**src/rtl/mixed_c_hdr_deframer_pkg.sv**
```systemverilog
// -----------------------------------------------------------------------------
// mixed_c_hdr_deframer_pkg
// Shared types and constants for the mixedBlockC header deframer.
// A 13-bit cHeaderSt travels as three 5-bit seeSt beats, LSB beat first.
// The top two bits of the last beat are pad.
// -----------------------------------------------------------------------------
package mixed_c_hdr_deframer_pkg;

    localparam int HDR_W       = 13;  // cHeaderSt width (cBiggerT)
    localparam int BEAT_W      = 5;   // seeSt width (cSizeT + cSizePlusT)
    localparam int CNT_W       = 16;  // delivered-header counter width
    localparam int C_HDR_BEATS = 3;   // beats per header
    localparam int C_HDR_PAD_W = 2;   // pad bits in the last beat

    // Beats 0 and 1 are held in the accumulator until the last beat arrives.
    localparam int ACC_W  = (C_HDR_BEATS - 1) * BEAT_W;
    // Payload bits carried by the last beat.
    localparam int LAST_W = BEAT_W - C_HDR_PAD_W;

    typedef logic [BEAT_W-1:0] see_st_t;      // {variablec[1:0], variablec2[2:0]}
    typedef logic [HDR_W-1:0]  c_header_st_t;

    typedef enum logic [1:0] {
        B0 = 2'd0,
        B1 = 2'd1,
        B2 = 2'd2
    } hdr_beat_t;

    // True when any pad bit of a last beat is set.
    function automatic logic pad_nonzero(input see_st_t beat);
        return |beat[BEAT_W-1 -: C_HDR_PAD_W];
    endfunction

endpackage

```
**src/rtl/mixed_c_hdr_outreg.sv**
```systemverilog
// -----------------------------------------------------------------------------
// mixed_c_hdr_outreg
// One-entry registered output stage with valid/ready.
// Ports:
//   clk, rst       clock, synchronous active-high reset
//   load           load load_data this cycle (upstream only asserts it when
//                  in_ready is 1)
//   load_data      header to register
//   out_ready      consumer ready
//   out_valid      registered header valid
//   out_data       registered header
//   in_ready       stage can accept a load this cycle (empty or draining)
//   hs             output handshake pulse (out_valid & out_ready)
// -----------------------------------------------------------------------------
module mixed_c_hdr_outreg
    import mixed_c_hdr_deframer_pkg::*;
(
    input  logic             clk,
    input  logic             rst,
    input  logic             load,
    input  logic [HDR_W-1:0] load_data,
    input  logic             out_ready,
    output logic             out_valid,
    output logic [HDR_W-1:0] out_data,
    output logic             in_ready,
    output logic             hs
);

    logic             valid_q, valid_d;
    logic [HDR_W-1:0] data_q,  data_d;

    assign hs        = valid_q & out_ready;
    assign in_ready  = ~valid_q | out_ready;
    assign out_valid = valid_q;
    assign out_data  = data_q;

    always_comb begin
        // NOTE: every signal written here gets a default first, so no path
        // leaves it unassigned and no latch is inferred.
        valid_d = valid_q;
        data_d  = data_q;
        // A load in the handshake cycle keeps valid high with the new data.
        if (load) begin
            valid_d = 1'b1;
            data_d  = load_data;
        end else if (hs) begin
            valid_d = 1'b0;
        end
    end

    always_ff @(posedge clk) begin
        // NOTE: sequential state uses non-blocking assignments so every flop
        // samples the pre-edge values regardless of statement order.
        if (rst) begin
            valid_q <= 1'b0;
            data_q  <= '0;
        end else begin
            valid_q <= valid_d;
            data_q  <= data_d;
        end
    end

endmodule

```
**src/rtl/mixed_c_hdr_deframer.sv**
```systemverilog
// -----------------------------------------------------------------------------
// mixed_c_hdr_deframer
// Reassembles three 5-bit seeSt beats into one 13-bit cHeaderSt.
// Ports:
//   clk, rst       clock, synchronous active-high reset
//   see_valid/see_ready/see_data   input beat stream (beat 0 = header LSBs)
//   hdr_valid/hdr_ready/hdr_data   registered header output
//   abort          drop the partially assembled header
//   pad_err        sticky: a last beat arrived with nonzero pad bits
//   err_clr        clears pad_err (a simultaneous new error wins)
//   hdr_cnt        wrapping count of delivered headers
// -----------------------------------------------------------------------------
module mixed_c_hdr_deframer
    import mixed_c_hdr_deframer_pkg::*;
(
    input  logic              clk,
    input  logic              rst,
    input  logic              see_valid,
    output logic              see_ready,
    input  logic [BEAT_W-1:0] see_data,
    output logic              hdr_valid,
    input  logic              hdr_ready,
    output logic [HDR_W-1:0]  hdr_data,
    input  logic              abort,
    output logic              pad_err,
    input  logic              err_clr,
    output logic [CNT_W-1:0]  hdr_cnt
);

    hdr_beat_t        state_q,   state_d;
    logic [ACC_W-1:0] acc_q,     acc_d;
    logic             pad_err_q, pad_err_d;
    logic [CNT_W-1:0] hdr_cnt_q, hdr_cnt_d;

    logic             load;
    logic [HDR_W-1:0] load_data;
    logic             out_in_ready;
    logic             hs;

    mixed_c_hdr_outreg u_outreg (
        .clk       (clk),
        .rst       (rst),
        .load      (load),
        .load_data (load_data),
        .out_ready (hdr_ready),
        .out_valid (hdr_valid),
        .out_data  (hdr_data),
        .in_ready  (out_in_ready),
        .hs        (hs)
    );

    assign pad_err = pad_err_q;
    assign hdr_cnt = hdr_cnt_q;

    always_comb begin
        state_d   = state_q;
        acc_d     = acc_q;
        pad_err_d = pad_err_q;
        hdr_cnt_d = hdr_cnt_q;
        see_ready = 1'b0;
        load      = 1'b0;
        // Pad bits of the last beat are dropped here.
        load_data = {see_data[LAST_W-1:0], acc_q};

        if (abort) begin
            state_d = B0;
            acc_d   = '0;
        end else begin
            unique case (state_q)
                B0: begin
                    see_ready = 1'b1;
                    if (see_valid) begin
                        acc_d[BEAT_W-1:0] = see_data;
                        state_d           = B1;
                    end
                end
                B1: begin
                    see_ready = 1'b1;
                    if (see_valid) begin
                        acc_d[ACC_W-1:BEAT_W] = see_data;
                        state_d               = B2;
                    end
                end
                B2: begin
                    // Last beat waits until the output register can take it.
                    see_ready = out_in_ready;
                    if (see_valid && out_in_ready) begin
                        load    = 1'b1;
                        state_d = B0;
                    end
                end
                default: state_d = B0;
            endcase
        end

        // Set has priority over clear.
        if (load && pad_nonzero(see_data)) begin
            pad_err_d = 1'b1;
        end else if (err_clr) begin
            pad_err_d = 1'b0;
        end

        if (hs) begin
            hdr_cnt_d = hdr_cnt_q + 1'b1;
        end
    end

    always_ff @(posedge clk) begin
        if (rst) begin
            state_q   <= B0;
            // NOTE: the accumulator is a plain register, so it is reset like
            // the rest; abort also zeroes it so stale beats never leak out.
            acc_q     <= '0;
            pad_err_q <= 1'b0;
            hdr_cnt_q <= '0;
        end else begin
            state_q   <= state_d;
            acc_q     <= acc_d;
            pad_err_q <= pad_err_d;
            hdr_cnt_q <= hdr_cnt_d;
        end
    end

endmodule

```
**config.mk**
```make
export PLATFORM = ihp-sg13g2
export DESIGN_NAME = mixed_c_hdr_deframer
export DESIGN_NICKNAME = d
export VERILOG_FILES = /design/src/rtl/mixed_c_hdr_deframer_pkg.sv /design/src/rtl/mixed_c_hdr_outreg.sv /design/src/rtl/mixed_c_hdr_deframer.sv
export SDC_FILE = /design/constraint.sdc
export NUM_CORES = 1
export LEC_CHECK = 0
export ABC_AREA = 1
export BUFFER_PORTS_ARGS = -buffer_cell sg13g2_buf_2
export CAP_MARGIN = 20
export CORE_MARGIN = 20
export CORE_UTILIZATION = 42
export CTS_CLUSTER_DIAMETER = 150
export DETAILED_ROUTE_END_ITERATION = 8
export PLACE_DENSITY = 0.75
export SLEW_MARGIN = 15
export SYNTH_ARGS = -nofsm -noshare
export SYNTH_HDL_FRONTEND = slang
export SYNTH_SLANG_ARGS = --single-unit
export TNS_END_PERCENT = 20
```
**constraint.sdc**
```tcl
create_clock -name clk -period 2.1 [get_ports clk]
set_input_delay 0.105 -clock clk [delete_from_list [all_inputs] [get_ports clk]]
set_output_delay 0.105 -clock clk [all_outputs]
set_load 0.005 [all_outputs]
```
==> metrics, run 1 <==
number of global-route vias before repair=1556; clock latency on the worst-skew pair=230 ps; worst path required time=2210 ps; core box area=7762 um^2; Sinks on Clock Net=43; outcome=complete, no violations; #FFs+latches synth=43; Cell variety after synth=18; TritonCTS clock tree=done; Syn Std Cell Area=3384 um^2; top_reg_cell synth=dfrbpq_1; CTS Buf Count=9; Layout Nets=310; top-count cell post-synth=dfrbpq_1; DP HPWL=4861 um; DR WL/cell=19.99 um; WP data arrival=1680 ps; Final Hold Fails=0; WL final=6036 um; Pleak=233.9 nW; Int Pwr=0.001292 W; Setup WS pre-CTS=555.8 ps; Seq/Total Area, Yosys=0.6225; crit path time final=1573 ps; GRT Util Overall=0.05200; DRT iter0 DRCs=31; die height=129.8 um; fraction of layout cells with a size suffix above 1=0.1987; maximum buffer depth of the clock tree=2; Area contributors post-synth=dfrbpq_1, a21oi_1, o21ai_1; Comb pwr share=0.030; Synth top area share=0.6225; fmax=635.5 MHz; max-fanout violation count=0; die width=129.8 um; Reg power frac=0.739; Clock Skew=5.541 ps; CP max FO=5; final setup fails=0; area grow syn2layout=26.06%; final instance area=4266 um^2; kind of start point of the critical path=flip-flop; Setup crit end kind=flip-flop; IO buf count=42; Slew Viols, Final=0; Initial Utilization=0.4360; CP cell instances=nand2_2 > nor2_2 > nand4_1 > nor3_2 > nand4_1 > nor3_2 > nand3_1 > nand2b_2 > nor2b_2; antenna fix cells=0; Overflow after GRT=0; via-per-instance ratio=4.901; P per Cell Area=353.7 nW/um^2; area occupied by multi-input gates=1041 um^2; Routed Antenna Nets=0; antenna violations before repair=0; FF+latch area=2107 um^2; fill count=447; Synth Area per Inst=16.92 um^2; DRC=0; 1st-pass router iterations=4; Vias=1480; fin crit share=0.7493; die area=16840 um^2; Final WS setup=526.5 ps; maximum vdd ir drop=2.072 mV; Post-synth top cells=dfrbpq_1, inv_1, a21oi_1, o21ai_1, nor2_1; largest area contributor in the netlist=dfrbpq_1; FP Rows=23; first-pass GRT wire length=9619 um; total power=0.001509 W; yosys warns=1; Sw Pwr=0.0002162 W; pin count of the biggest net entering global routing=9; Clk pin slew, worst setup/hold paths=50 ps; IO Pins=43; Slew @ Worst Pin=211.2 ps; WP buf/inv=0; Tap Count=0; Clk pwr share=0.230; Final TNS setup=0 ps; placed cell areas=4091 um^2; max-cap violations=0; Crit-path slowest cell=dfrbpq_1; cell count after synthesis=200; root buffer cell=buf_4; hold crit path type=input port to flip-flop; gpl congestion=0.5175; R2R Setup Slk=530 ps; crit-path leading delay family=simple AND/OR/NAND/NOR gates; Crit Path Class=flip-flop to flip-flop; RSZ-0062 raised after global routing=no; Finished Layout Cells=302; Crit path largest cell delay=230 ps; H-tree depth=3; Rel. slew slack=0.9158; placed cell count=287; switching share of power=0.1433
-- metrics by stage --
step	utilization	hold slack, ps
detailed placement	0.5271	252.1
floorplan	-	204.5
global placement	0.5271	248.4
global route	0.5496	49.00
finish	0.5496	65.92
CTS	0.5475	3.800
-- worst register-to-register path, delay by kind of cell (launching register included) --
| family | cells | stage delay, ps |
|---|---|---|
| flops | 1 | 230 |
| simple gates | 9 | 1230 |
-- final cells by class --
cell class / instances / area share
Inverter: 34 / 0.04339
Timing Repair Buffer: 52 / 0.1085
Sequential cell: 43 / 0.4938
Clock inverter: 5 / 0.006380
Tie cell: 43 / 0.07316
Clock buffer: 9 / 0.03063
Multi-Input combinational cell: 116 / 0.2442
-- sequential cells by signal, indices dropped and copies added (netlist names) --
register            flops
hdr_cnt                16
u_outreg.out_valid      1
u_outreg.out_data      13
acc_q                  10
pad_err                 1
state_q                 2
-- layout by cell type (no fill, tap or decap), drive strengths merged --
master / instances
dfrbpq: 43
tiehi: 43
nor2: 19
nor3: 18
buf: 60
a21oi: 29
inv: 39
nand2b: 3
o21ai: 24
nor2b: 3
dlygate4sd3: 1
nand4: 3
nand3: 4
nand2: 13
-- logic make-up after synthesis --
group,count (synthesis),share of synthesized area
buffers and inverters,40,0.06756
flip-flops,43,0.6225
other,1,0.002145
AND/OR/NAND/NOR,63,0.1657
AO/OA/AOI/OAI,53,0.1421
-- metal layers --
metal	track usage	wire length [um]	vias up
Metal2	0.1287	3203	624
Metal4	0	28	0
Metal3	0.08481	2804	12
Metal1	-	-	844
Metal5	0	0	-
-- power groups by stage --
stage | Combinational (W) | Sequential (W) | Clock [W]
floorplan | 0.0000276 | 0.00113 | 0
global placement | 0.0000422 | 0.00113 | 0
detailed placement | 0.0000431 | 0.00113 | 0
CTS | 0.0000433 | 0.00112 | 0.000362
global route | 0.0000536 | 0.00111 | 0.000396
finish | 0.0000457 | 0.00112 | 0.000347
-- path summary, 6_finish.rpt --
kind,start,end,depth (start not counted)
worst min register to register,acc_q[2],acc_q[2],2
worst max-delay path,u_outreg.out_valid,hdr_cnt[15],9
worst max register to register,u_outreg.out_valid,hdr_cnt[15],9
worst min-delay path,see_data[4],acc_q[9],3
-- repair_timing --
item	4_1_cts	5_1_grt
setup buffers	0	0
hold endpoints to repair	0	1
endpoints found under the setup margin	0	0
hold buffers	0	1
resized for setup	0	0
(Power assumes the default switching activity.)
==> run 2, diff against run 1 <==
ABC_AREA = 0   (was 1)
PLACE_DENSITY = 0.77   (was 0.75)
clock period = 1.3 ns   (was 2.1 ns; I/O delays follow)
==> run 2 against run 1 <==
  * Design area increased by 7.7%
  * Clock skew decreased by 0.99 ps
  * Worst setup slack got worse by 390 ps
  * Critical endpoint is now hdr_cnt[12]
  * Highest routed layer unchanged
==> metrics, run 2 <==
clock latency on the worst-skew pair=230 ps (about the same); Sinks on Clock Net=43 (unchanged); Crit Path Class=flip-flop to flip-flop; CP max FO=7 (+2); Syn Std Cell Area=3710 um^2 (+9.7%); hold crit path type=input port to flip-flop; fraction of layout cells with a size suffix above 1=0.1879 (-0.01078); max reg flops=16 (unchanged); Synth top area share=0.5677 (-0.05479); antenna violations before repair=0 (unchanged); maximum vdd ir drop=5.329 mV (+160%); top-count cell post-synth=dfrbpq_1; #FFs+latches synth=43 (unchanged); die height=134.0 um (+3.3%); Area contributors post-synth=dfrbpq_1, a21oi_1, nand2b_1; P per Cell Area=530.7 nW/um^2 (+50%); H-tree depth=3 (unchanged); area grow syn2layout=23.81%; RSZ-0062 raised after global routing=no; yosys warns=1 (unchanged); Synth Area per Inst=17.92 um^2 (+5.9%); antenna fix cells=0 (unchanged); Rel. slew slack=0.8888 (-0.02696); placed cell areas=4429 um^2 (+8.2%); maximum buffer depth of the clock tree=2 (unchanged); core box area=8491 um^2 (+9.4%); max-fanout violation count=0 (unchanged); FP Rows=24 (+4.3%); gpl congestion=0.5018 (-3.0%); number of global-route vias before repair=1693 (+8.8%); final instance area=4594 um^2 (+7.7%); Initial Utilization=0.4370 (+0.001014); Clock Skew=4.554 ps (-0.9865 ps); Cell variety after synth=27 (+9); Clk pin slew, worst setup/hold paths=50 ps (about the same); max-cap violations=0 (unchanged); Slew @ Worst Pin=278.8 ps (+67.59 ps); pin count of the biggest net entering global routing=9 (unchanged); largest area contributor in the netlist=dfrbpq_1; outcome=complete, no violations; worst path required time=1400 ps (-810 ps); TritonCTS clock tree=done; most frequent cells in the layout=dfrbpq_1, tiehi, buf_2, a21oi_1, nand2_1; die width=134.0 um (+3.3%); Layout Nets=322 (+3.9%); root buffer cell=buf_4; Seq/Total Area, Yosys=0.5677 (-0.05479); die area=17950 um^2 (+6.6%); IO Pins=43 (unchanged); Tap Count=0 (unchanged); DRC=0 (unchanged); fmax=856.0 MHz (+35%); Routed Antenna Nets=0 (unchanged); Vias=1622 (+9.6%); WL final=6402 um (+6.1%); Slew Viols, Final=0 (unchanged); top_reg_cell synth=dfrbpq_1; cell count after synthesis=207 (+3.5%); Pleak=260.1 nW (+11%); 1st-pass router iterations=4 (unchanged); crit path time final=1168 ps (-405.2 ps); DR WL/cell=20.39 um (+2.0%); Overflow after GRT=0 (unchanged); DRT iter0 DRCs=85 (+170%); kind of start point of the critical path=flip-flop; first-pass GRT wire length=10270 um (+6.7%); CTS Buf Count=9 (unchanged); Final TNS setup=0 ps (unchanged); final setup fails=0 (unchanged); DP HPWL=5116 um (+5.3%); Setup crit end kind=flip-flop; GRT Util Overall=0.05204 (about the same); fin crit share=0.8987 (+0.1494); IO buf count=42 (unchanged); Post-synth top cells=dfrbpq_1, a21oi_1, nand2_1, nand2b_1, nor2_1; Final Hold Fails=0 (unchanged); via-per-instance ratio=5.166 (+5.4%); WP data arrival=1270 ps (-410 ps)
## run 2: cell types whose count changed after synthesis, moves of 6 or more
| cell | previous run | this run |
|---|---|---|
| nand2_1 | 10 | 23 |
| o21ai_1 | 24 | 8 |
| nor2_1 | 18 | 12 |
| mux2_1 | 0 | 6 |
| inv_1 | 34 | 9 |
| and2_1 | 0 | 7 |
| nand2b_1 | 2 | 20 |
| nor3_1 | 16 | 4 |
## run 2: power breakdown
group	switching [W]	internal, W
logic	0.0000457	0.0000262
clock network	0.000301	0.000266
registers	0.00000468	0.00179
## run 2: final cells by class
| class | instances | area (um^2) |
|---|---|---|
| repair buffers | 58 | 497.1 |
| clock inverters | 5 | 27.22 |
| flip-flops and latches | 43 | 2107 |
| fillers | 485 | 3897 |
| tie cells | 43 | 312.1 |
| clock buffers | 9 | 130.6 |
| multi-input cells | 147 | 1471 |
| inverters | 9 | 48.99 |
## run 2: logic make-up (layout without fill, tap and decap cells)
family	Yosys count	in the layout	share of synthesized area
flops	43	43	0.5677
buf+inv	16	81	0.03570
simple gates	95	95	0.2396
other cells	1	43	0.001956
xor+xnor	9	9	0.03521
compound gates	37	37	0.09046
mux	6	6	0.02934
## run 2: worst paths after layout
check | slack, ps | cells past startpoint | to | startpoint
worst max-delay path | 130 | 4 | hdr_cnt[12] | u_outreg.out_valid
worst min-delay path | 10 | 2 | u_outreg.out_data[9] | rst
worst max register to register | 130 | 4 | hdr_cnt[12] | u_outreg.out_valid
worst min register to register | 300 | 2 | u_outreg.out_data[2] | acc_q[2]
## run 2: what timing repair did
item                                    4_1_cts  5_1_grt
hold buffers                                  0        0
endpoints found under the setup margin        0        2
resized for setup                             0        1
setup buffers                                 0        0
## run 2: per-layer routing
metal	global-route usage	wire length, um	up-vias
Metal5	0	0	-
Metal4	0	70	0
Metal3	0.07929	2757	16
Metal2	0.1362	3574	701
Metal1	-	-	905
## run 2: worst max-delay path, cell delays in order (launching register included)
cell and delay (ps):
dfrbpq_1 260, nand4_1 280, nor4_2 240, nand4_1 160, a21oi_1 100
## run 2: metrics by stage
step	worst slack [ps]	power [W]	util	cells	hold slack, ps
6_report	131.7	0.002438	0.5410	314	11.98
5_1_grt	3.540	0.002520	0.5410	314	7.799
4_1_cts	80.45	0.002461	0.5402	314	14.13
3_5_place_dp	100.9	0.001893	0.5216	300	259.7
3_3_place_gp	159.8	0.001892	0.5216	300	254.3
2_1_floorplan	247.3	0.001866	-	249	155.0
==> run 3, diff against run 2 <==
PLACE_DENSITY = 0.74   (was 0.77)
REMOVE_ABC_BUFFERS = 1   (was unset)
clock period = 1.4 ns   (was 1.3 ns; I/O delays follow)
==> run 3 against run 2 <==
  * Sequential share of layout area is 0.42 points higher
  * Total power is 7.3% lower
  * Clock skew decreased by 1.6 ps
  * Hold slack improved by 16 ps
  * Critical path type unchanged
  * Non-clock buffer count down 5
  * Worst setup slack improved by 19 ps
  * Clock power shrank 7.9%
  * Critical path depth did not move
  * Die area stayed put
  * Utilization fell by 0.49 points
  * Highest routed layer unchanged
==> metrics, run 3 (synthesized netlist as in run 2, its figures left out) <==
Slew Viols, Final=0 (unchanged); Pleak=261.9 nW (+0.70%); RSZ-0062 raised after global routing=no; final setup fails=0 (unchanged); maximum vdd ir drop=3.708 mV (-30%); number of global-route vias before repair=1696 (+0.18%); via-per-instance ratio=5.272 (+2.1%); first-pass GRT wire length=10130 um (-1.3%); Layout Nets=317 (-1.6%); max-cap violations=0 (unchanged); IO buf count=42 (unchanged); DRC=0 (unchanged); DP HPWL=5061 um (-1.1%); Clock Skew=2.983 ps (-1.571 ps); Post-CTS Setup Inserts=0 (unchanged); fin crit share=0.8920 (-0.006640); Finished Layout Cells=309 (-1.6%); Final TNS setup=0 ps (unchanged); clock latency on the worst-skew pair=230 ps (about the same); Crit path largest cell delay=250 ps (-30 ps); WP buf/inv=0 (unchanged); maximum buffer depth of the clock tree=2 (unchanged); die height=134.0 um (unchanged); most frequent cells in the layout=dfrbpq_1, tiehi, buf_2, a21oi_1, nand2_1; crit-path leading delay family=simple AND/OR/NAND/NOR gates; fill count=481 (-0.82%); antenna violations before repair=0 (unchanged); max reg flops=16 (unchanged); CTS resizes=0 (unchanged); fmax=800.7 MHz (-6.5%); Setup crit end kind=flip-flop; Sinks on Clock Net=43 (unchanged); IO Pins=43 (unchanged); Vias=1629 (+0.43%); core box area=8491 um^2 (unchanged); Crit Path Class=flip-flop to flip-flop; area grow syn2layout=22.69%; Hold-fix buffers, CTS=0 (unchanged); CP cell instances=and4_2 > nand3_1 > nor3_1 > mux2_1; die area=17950 um^2 (unchanged); worst path required time=1510 ps (+110 ps); CTS Buf Count=9 (unchanged); kind of start point of the critical path=flip-flop; FP Rows=24 (unchanged); outcome=complete, no violations; gpl congestion=0.4960 (-1.2%); Layout Utilization=0.5361 (-0.004915); Rel. slew slack=0.8513 (-0.03756); placed cell count=295 (-1.7%); pin count of the biggest net entering global routing=9 (unchanged); TritonCTS clock tree=done; Final Hold Fails=0 (unchanged); GRT Util Overall=0.05164 (-0.0004021); Overflow after GRT=0 (unchanged); Crit-path slowest cell=dfrbpq_1; DR WL/cell=20.31 um (-0.40%); WL final=6275 um (-2.0%); die width=134.0 um (unchanged); hold crit path type=input port to flip-flop; WP data arrival=1360 ps (+90 ps); antenna fix cells=0 (unchanged); DRT iter0 DRCs=127 (+49%); P per Cell Area=496.4 nW/um^2 (-6.5%); Routed Antenna Nets=0 (unchanged); H-tree depth=3 (unchanged); crit path time final=1249 ps (+80.57 ps); Initial Utilization=0.4370 (unchanged); Clk pin slew, worst setup/hold paths=40 ps (about the same); 1st-pass router iterations=4 (unchanged); max-fanout violation count=0 (unchanged); CP max FO=7 (unchanged); Tap Count=0 (unchanged); fraction of layout cells with a size suffix above 1=0.1909 (+0.003040); root buffer cell=buf_4; Slew @ Worst Pin=373.0 ps (+94.17 ps)
==> run 3: changes by cell type in the layout (fill, tap and decap cells not counted), sizes merged <==
cell / before / now
buf: 67 / 62
==> run 3: worst reg2reg max path, stage delays in order (launching register included) <==
cell,delay (ps)
dfrbpq_1,250
and4_2,250
nand3_1,240
nor3_1,190
mux2_1,210
==> run 3: metrics by stage <==
stage	instance area [um^2]	hold slack, ps	worst slack [ps]	power, W
final	4552	28.41	151.1	0.002260
after global routing	4552	18.52	62.36	0.002326
after CTS	4552	18.46	165.8	0.002276
after detailed placement	4394	261.1	181.1	0.001758
after global placement	4394	260.6	224.8	0.001757
after floorplan	3932	122.7	149.2	0.001725
==> run 3: final timing paths <==
path / from / to / slack, ps / cells past startpoint
worst max-delay path: u_outreg.out_valid / hdr_cnt[13] / 150 / 4
worst min-delay path: see_data[2] / u_outreg.out_data[12] / 30 / 3
worst max register to register: u_outreg.out_valid / hdr_cnt[13] / 150 / 4
worst min register to register: acc_q[4] / u_outreg.out_data[4] / 300 / 2
==> run 3: cell type report <==
cell class | count | area [um^2] | area share
clock buffer | 9 | 130.6 | 0.02870
multi-input combinational | 147 | 1464 | 0.3216
tie | 43 | 312.1 | 0.06855
inverter | 9 | 48.99 | 0.01076
timing repair buffer | 53 | 462.7 | 0.1016
sequential | 43 | 2107 | 0.4627
clock inverter | 5 | 27.22 | 0.005978
==> run 3: power by group <==
| group | internal (W) | switching, W |
|---|---|---|
| clock | 0.000247 | 0.000275 |
| sequential | 0.00167 | 0.00000423 |
| combinational | 0.0000244 | 0.0000424 |
| total | 0.00194 | 0.000322 |
==> run 3: metal layers <==
metal / vias up / routed length [um] / track usage
Metal3: 6 / 2730 / 0.07809
Metal4: 0 / 46 / 0
Metal1: 896 / - / -
Metal2: 727 / 3498 / 0.1359
Metal5: - / 0 / 0
